File: config.mk
export PLATFORM = asap7
export DESIGN_NAME = neuron_input_packer_flat
export DESIGN_NICKNAME = d
export VERILOG_FILES = /design/src/rtl/neuron_input_packer_pkg.sv /design/src/rtl/neuron_input_packer_if.sv /design/src/rtl/neuron_input_packer.sv /design/src/flat_wrapper.sv
export SDC_FILE = /design/constraint.sdc
export NUM_CORES = 2
export LEC_CHECK = 0
export ABC_CLOCK_PERIOD_IN_PS = 510
export BUFFER_PORTS_ARGS = -buffer_cell BUFx2_ASAP7_75t_R
export CAP_MARGIN = 0
export CORE_MARGIN = 1
export CORE_UTILIZATION = 33
export CORNER = WC
export DETAILED_ROUTE_END_ITERATION = 6
export PLACE_DENSITY_LB_ADDON = 0.08
export SLEW_MARGIN = 20
export SYNTH_ARGS = -nofsm -noshare
export SYNTH_HDL_FRONTEND = slang
export SYNTH_SLANG_ARGS = --single-unit
File: constraint.sdc
# times in ps, capacitances in fF
create_clock -name clk -period 510 [get_ports clk]
set_input_delay 153 -clock clk [delete_from_list [all_inputs] [get_ports clk]]
set_output_delay 153 -clock clk [all_outputs]
set_load 10 [all_outputs]
File: src/rtl/neuron_input_packer_pkg.sv
// Shared types and constants for the Neuron layer datapath.
package nn_pkg;

  localparam int NN_W    = 8;
  localparam int NN_N_IN = 62;

  // Sign-magnitude activation: bit7 = sign, bits6:0 = magnitude.
  typedef struct packed {
    logic       sign;
    logic [6:0] mag;
  } sm8_t;

  // Negative zero carries no information for the neuron; fold it onto +0.
  function automatic sm8_t sm8_norm(input sm8_t x);
    sm8_t r;
    r = x;
    if (x.sign && (x.mag == 7'd0)) r = '0;
    return r;
  endfunction

endpackage

File: src/rtl/neuron_input_packer_if.sv
// Handshake bundle between the activation stream source, the packer and the
// Neuron consumer. The packer uses the slave view; the stimulus side uses master.
interface neuron_input_packer_if #(
  parameter int N_IN = nn_pkg::NN_N_IN,
  parameter int W    = nn_pkg::NN_W
) ();
  import nn_pkg::*;

  logic              s_valid;
  logic              s_ready;
  logic [W-1:0]      s_data;
  logic              s_last;
  logic              m_valid;
  logic              m_ready;
  logic [N_IN*W-1:0] m_data;
  logic              frame_err;

  modport slave (
    input  s_valid, s_data, s_last, m_ready,
    output s_ready, m_valid, m_data, frame_err
  );

  modport master (
    output s_valid, s_data, s_last, m_ready,
    input  s_ready, m_valid, m_data, frame_err
  );

endinterface

File: src/rtl/neuron_input_packer.sv
// Packs a serial sign-magnitude activation stream into N_IN-wide vectors using
// two ping-pong banks: one fills while the other is held for the consumer.
module neuron_input_packer
  import nn_pkg::*;
#(
  parameter int N_IN          = NN_N_IN,
  parameter int W             = NN_W,
  parameter bit NORM_NEG_ZERO = 1'b1
) (
  input  logic                   clk,
  input  logic                   rst_n,
  neuron_input_packer_if.slave   bus
);

  localparam int CW = $clog2(N_IN);
  localparam int VW = N_IN * W;
  localparam logic [CW-1:0] LAST_IDX = CW'(N_IN - 1);

  logic [VW-1:0] bank_q [2];
  logic [VW-1:0] bank_d [2];
  logic [1:0]    full_q, full_d;
  logic          wr_bank_q, wr_bank_d;
  logic          rd_bank_q, rd_bank_d;
  logic [CW-1:0] count_q, count_d;
  logic          frame_err_q, frame_err_d;
  // Holds s_ready low until the first edge after reset is released.
  logic          run_q, run_d;

  logic          s_ready;
  logic          accept;
  logic          drain;
  logic          is_end;
  logic          close;
  logic [W-1:0]  elem;

  // s_ready depends only on registered state, keeping m_ready off the input path.
  assign s_ready = run_q & ~full_q[wr_bank_q];
  assign accept  = bus.s_valid & s_ready;
  assign drain   = full_q[rd_bank_q] & bus.m_ready;
  assign is_end  = (count_q == LAST_IDX);
  assign close   = accept & (bus.s_last | is_end);

  // Next-state: element capture, frame close/padding, and consumer drain.
  always_comb begin
    bank_d      = bank_q;
    full_d      = full_q;
    wr_bank_d   = wr_bank_q;
    rd_bank_d   = rd_bank_q;
    count_d     = count_q;
    frame_err_d = 1'b0;
    run_d       = 1'b1;

    elem = bus.s_data;
    if (NORM_NEG_ZERO) elem = sm8_norm(sm8_t'(bus.s_data));

    if (accept) begin
      bank_d[wr_bank_q][int'(count_q)*W +: W] = elem;
      // Short frame: pad the unwritten tail so stale data from the previous
      // use of this bank never reaches the neuron.
      if (bus.s_last && !is_end) begin
        for (int i = 0; i < N_IN; i++) begin
          if (i > int'(count_q)) bank_d[wr_bank_q][i*W +: W] = '0;
        end
      end
      if (bus.s_last != is_end) frame_err_d = 1'b1;
      if (close) begin
        full_d[wr_bank_q] = 1'b1;
        wr_bank_d         = ~wr_bank_q;
        count_d           = '0;
      end else begin
        count_d = count_q + 1'b1;
      end
    end

    // Accept and drain can never target the same bank: accept needs it empty,
    // drain needs it full.
    if (drain) begin
      full_d[rd_bank_q] = 1'b0;
      rd_bank_d         = ~rd_bank_q;
    end
  end

  // State registers with synchronous active-low reset.
  always_ff @(posedge clk) begin
    if (!rst_n) begin
      bank_q[0]   <= '0;
      bank_q[1]   <= '0;
      full_q      <= '0;
      wr_bank_q   <= 1'b0;
      rd_bank_q   <= 1'b0;
      count_q     <= '0;
      frame_err_q <= 1'b0;
      run_q       <= 1'b0;
    end else begin
      bank_q[0]   <= bank_d[0];
      bank_q[1]   <= bank_d[1];
      full_q      <= full_d;
      wr_bank_q   <= wr_bank_d;
      rd_bank_q   <= rd_bank_d;
      count_q     <= count_d;
      frame_err_q <= frame_err_d;
      run_q       <= run_d;
    end
  end

  assign bus.s_ready   = s_ready;
  assign bus.m_valid   = full_q[rd_bank_q];
  assign bus.m_data    = bank_q[rd_bank_q];
  assign bus.frame_err = frame_err_q;

endmodule
File: src/flat_wrapper.sv
// flat-port wrapper written by rule: the top's interface ports become plain ports
module neuron_input_packer_flat import nn_pkg::*;
#(
  parameter int N_IN          = NN_N_IN,
  parameter int W             = NN_W,
  parameter bit NORM_NEG_ZERO = 1'b1
)
  (clk, rst_n, bus_s_valid, bus_s_data, bus_s_last, bus_m_ready, bus_s_ready, bus_m_valid, bus_m_data, bus_frame_err);
  neuron_input_packer_if #(.N_IN(N_IN), .W(W)) bus_i ();
  input  logic clk;
  input  logic rst_n;
  input wire logic [$bits(bus_i.s_valid)-1:0] bus_s_valid;
  input wire logic [$bits(bus_i.s_data)-1:0] bus_s_data;
  input wire logic [$bits(bus_i.s_last)-1:0] bus_s_last;
  input wire logic [$bits(bus_i.m_ready)-1:0] bus_m_ready;
  output wire logic [$bits(bus_i.s_ready)-1:0] bus_s_ready;
  output wire logic [$bits(bus_i.m_valid)-1:0] bus_m_valid;
  output wire logic [$bits(bus_i.m_data)-1:0] bus_m_data;
  output wire logic [$bits(bus_i.frame_err)-1:0] bus_frame_err;
  assign bus_i.s_valid = bus_s_valid;
  assign bus_i.s_data = bus_s_data;
  assign bus_i.s_last = bus_s_last;
  assign bus_i.m_ready = bus_m_ready;
  assign bus_s_ready = bus_i.s_ready;
  assign bus_m_valid = bus_i.m_valid;
  assign bus_m_data = bus_i.m_data;
  assign bus_frame_err = bus_i.frame_err;
  neuron_input_packer #(.N_IN(N_IN), .W(W), .NORM_NEG_ZERO(NORM_NEG_ZERO)) u_core (.clk(clk), .rst_n(rst_n), .bus(bus_i));
endmodule
==> flow_summary.toml <==
[timing]
tightest_slew_ps = 189
fmax_mhz = 1500
period_needed_ps = 665
maxSlewViolCount = 0
worst_slack_ps = -155
finClkSkew_ps = 11.9
finalSetupViolations = 1276
hold_viol = 0
slew_headroom_pct = 41.0
period_share_pct = 130
rsz0062_at_grt = "yes"

[clock_tree]
clk_latency_ps = 133
cts_made_buffers = 66
cts_tree = "built"
cts-root-buf = "BUFx16f"
cts_sinks = 1004
cts_buffer_depth = 3
path_clk_slew_ps = 22
cts.htree.levels = 3

[global_route]
grtUsageTotal_pct = 12.1
gr-total-overflow = 0
grt_pass1_vias = 51900
grt_pass1_wl_um = 37900
grt_start_max_net_pins = 83

[setup_path]
crit_path_frequent_cell = "BUFx6f"
cp_max_fo = 16
regToRegStartpoint = "u_core.count_q[2]"
cp-startpoint = "u_core.rd_bank_q"
critPathSlowestCell = "DFFHQNx3"
worstSetupStartpointType = "flip-flop"
crit_chain = "BUFx12f -> BUFx6f -> BUFx6f -> NAND2x1 -> OA21x2 -> BUFx3"
arrival_ps = 512
critPathCaptureType = "primary output"
crit_required_ps = 357
cpLargestDelayFamily = "buffers and inverters"
worst-path-buf-inv = 4
cpPeakStageDelay_ps = 122
path_class = "flip-flop to primary output"

[final_layout]
layout.cells.non_filler = 7285
fillers = 11900
drive_above_1_share_pct = 42.1
nNetsFinal = 6794
multi_input_area_um2 = 386
seqCellArea_um2 = 293
syn_to_final_growth_pct = 10.2
n_antenna_cell = 0

[detailed_routing]
drt-wirelength-per-cell_um = 3.84
drt-initial-drc-count = 1383
drc = 0
first_pass_iters = 4
vias_per_cell = 8.48
final_antenna_net_count = 0
wirelength_um = 28000
vias = 61800

[pwr]
switching_share_pct = 24.1
vdd_drop_max_uv = 2840
combPwrFrac_pct = 11.3
power_w = 0.00429
p_int_w = 0.00324
switching_power_w = 0.00103
leakagePower_nw = 15100
powerDensity_nw_per_um2 = 4820
clkPwrFrac_pct = 45.6
seqPwrFrac_pct = 43.1

[yosys]
synthDominantCellAreaShare_pct = 36.3
syn_area_um2 = 806
seq_area_frac_synth_pct = 36.3
synth-simple-area-share_pct = 23.5
synth_comb_area_leader = "compound AO/OA/AOI/OAI gates"
synthAdderAreaFrac_pct = 0
synth.avg_cell_area_um2 = 0.119
synth_seq_cells = 1004
ys.flop_type = "DFFHQNx1"
synth_fp_nets = 6797
netlist_top_cells_count = "1076 x NAND2x1, 1004 x DFFHQNx1, 891 x BUFx2, 717 x OA21x2, 620 x INVx1"
synth_compound_area_share_pct = 24.2
synth_xor_area_share_pct = 0.159
synth_cells = 6784
yosys_warnings = 1
synthArstFlopShare_pct = 0
synthTopCellsByArea = "DFFHQNx1 36%, NAND2x1 12%, OA21x2 9.1%, OA211x2 8.1%, BUFx2 8.1%"
synth_most_common_cell = "NAND2x1"
yosysUniqueCellTypes = 41
yosys.area.top_type = "DFFHQNx1"

[floorplan]
start_util_pct = 33.3
dieArea_um2 = 2650
die_x_um = 51.4
fp.dieH_um = 51.4
coreArea_um2 = 2430
ios = 512
rows = 182

[outcome]
status = "finished with violations"
violations = "negative setup slack"

[place]
place_congestion = 0.600
portBuffers = 511
hpwl_um = 20800
place_inst = 7165

[worst_hold_path]
min_from = "u_core.bank_q[179]"
hold_path.class = "flip-flop to flip-flop"

[job]
max_cap_viol_count = 0
-- through the flow --
stage               util [%]  hold WS, ps  setup TNS, ps  area (µm²)  setup slack, ps
floorplan                  -         74.0          -64.5         810            -13.0
global placement        34.2         76.4         -58872         829            -83.1
detailed placement      34.2         76.6         -58754         829            -81.1
CTS                     36.2         58.9         -86415         878             -180
global route            36.6         66.4         -99009         889             -176
finish                  36.6         76.9         -83809         889             -155
-- final cells by class --
class	instances	area share, %
Clock inverter	4	0.126
Timing Repair Buffer	1207	14.8
Tap cell	456	1.50
Inverter	624	3.10
Clock buffer	112	4.08
Sequential cell	1004	33.0
Multi-Input combinational cell	3878	43.4
-- registers in the layout (all words and copies together) (netlist names) --
| name | flops |
|---|---|
| u_core.count_q | 6 |
| u_core.run_q | 1 |
| u_core.rd_bank_q | 1 |
| u_core.full_q | 2 |
| u_core.wr_bank_q | 1 |
| u_core.bank_q | 992 |
| u_core.bus.frame_err | 1 |
-- power by group through the flow --
stage          clock [W]  combinational [W]  sequential, W
2_1_floorplan          0           0.000320        0.00191
6_report         0.00195           0.000484        0.00185
3_3_place_gp           0           0.000459        0.00191
3_5_place_dp           0           0.000458        0.00191
4_1_cts          0.00197           0.000474        0.00185
5_1_grt          0.00203           0.000500        0.00185
-- kinds of logic (layout without fill, tap and decap cells) --
family,count (synthesis),in the layout
compound gates,1770,1770
simple gates,2100,2100
xor+xnor,8,8
buf+inv,1902,1947
flops,1004,1004
-- path summary, 6_finish.rpt --
| path | end | slack, ps | cells past startpoint |
|---|---|---|---|
| worst max-delay path | bus_m_data[76] | -155 | 6 |
| worst min-delay path | u_core.bank_q[179] | 77 | 1 |
| worst max register to register | u_core.bank_q[657] | -44 | 7 |
| worst min register to register | u_core.bank_q[179] | 77 | 1 |
-- layer usage --
metal	up-vias	wire (µm)	track usage, %	share of wire (%)
M4	500	2250	3.39	8.0
M6	8	4	0.0162	0.014
M1	22300	-	-	-
M2	35700	11600	29.0	42
M3	3287	13400	24.5	48
M5	8	645	1.88	2.3
M7	-	13	0.0311	0.046
-- layout by cell type, fill, tap and decap left out, types with 3 or more instances in the layout --
cell type | netlist | layout
AND3x1 | 278 | 278
BUFx6f | 19 | 362
DFFHQNx1 | 1004 | 996
AOI21x1 | 46 | 46
OAI21x1 | 20 | 20
AO22x1 | 8 | 8
OA211x2 | 562 | 562
OR5x1 | 22 | 22
BUFx5 | 0 | 18
OA33x2 | 6 | 6
AO32x1 | 194 | 194
BUFx2 | 891 | 413
DFFHQNx2 | 0 | 4
OR3x1 | 91 | 91
AOI211x1 | 13 | 13
AND2x4 | 3 | 3
INVx2 | 4 | 6
OR2x2 | 46 | 46
AO21x1 | 151 | 151
BUFx4f | 21 | 188
XNOR2x2 | 8 | 8
AND5x1 | 35 | 35
AND4x1 | 122 | 122
BUFx3 | 346 | 224
NOR2x1 | 165 | 165
OAI22x1 | 42 | 42
BUFx10 | 0 | 10
NAND2x1 | 1076 | 1072
AND2x2 | 171 | 171
OR4x1 | 80 | 80
NAND2x2 | 2 | 6
OA21x2 | 717 | 717
BUFx16f | 0 | 10
INVx1 | 620 | 616
BUFx24 | 0 | 66
BUFx12f | 1 | 27
DFFHQNx3 | 0 | 4
OA31x2 | 6 | 6
-- repair_timing --
| item | CTS | global route |
|---|---|---|
| setup buffers | 1 | 1 |
| resized for setup | 480 | 371 |
| hold buffers | 0 | 0 |
| setup endpoints to repair | 1056 | 1363 |
| gates cloned | 1 | 1 |
| pin swaps | 0 | 1 |
No activity file was read; power rests on OpenSTA's default activity.
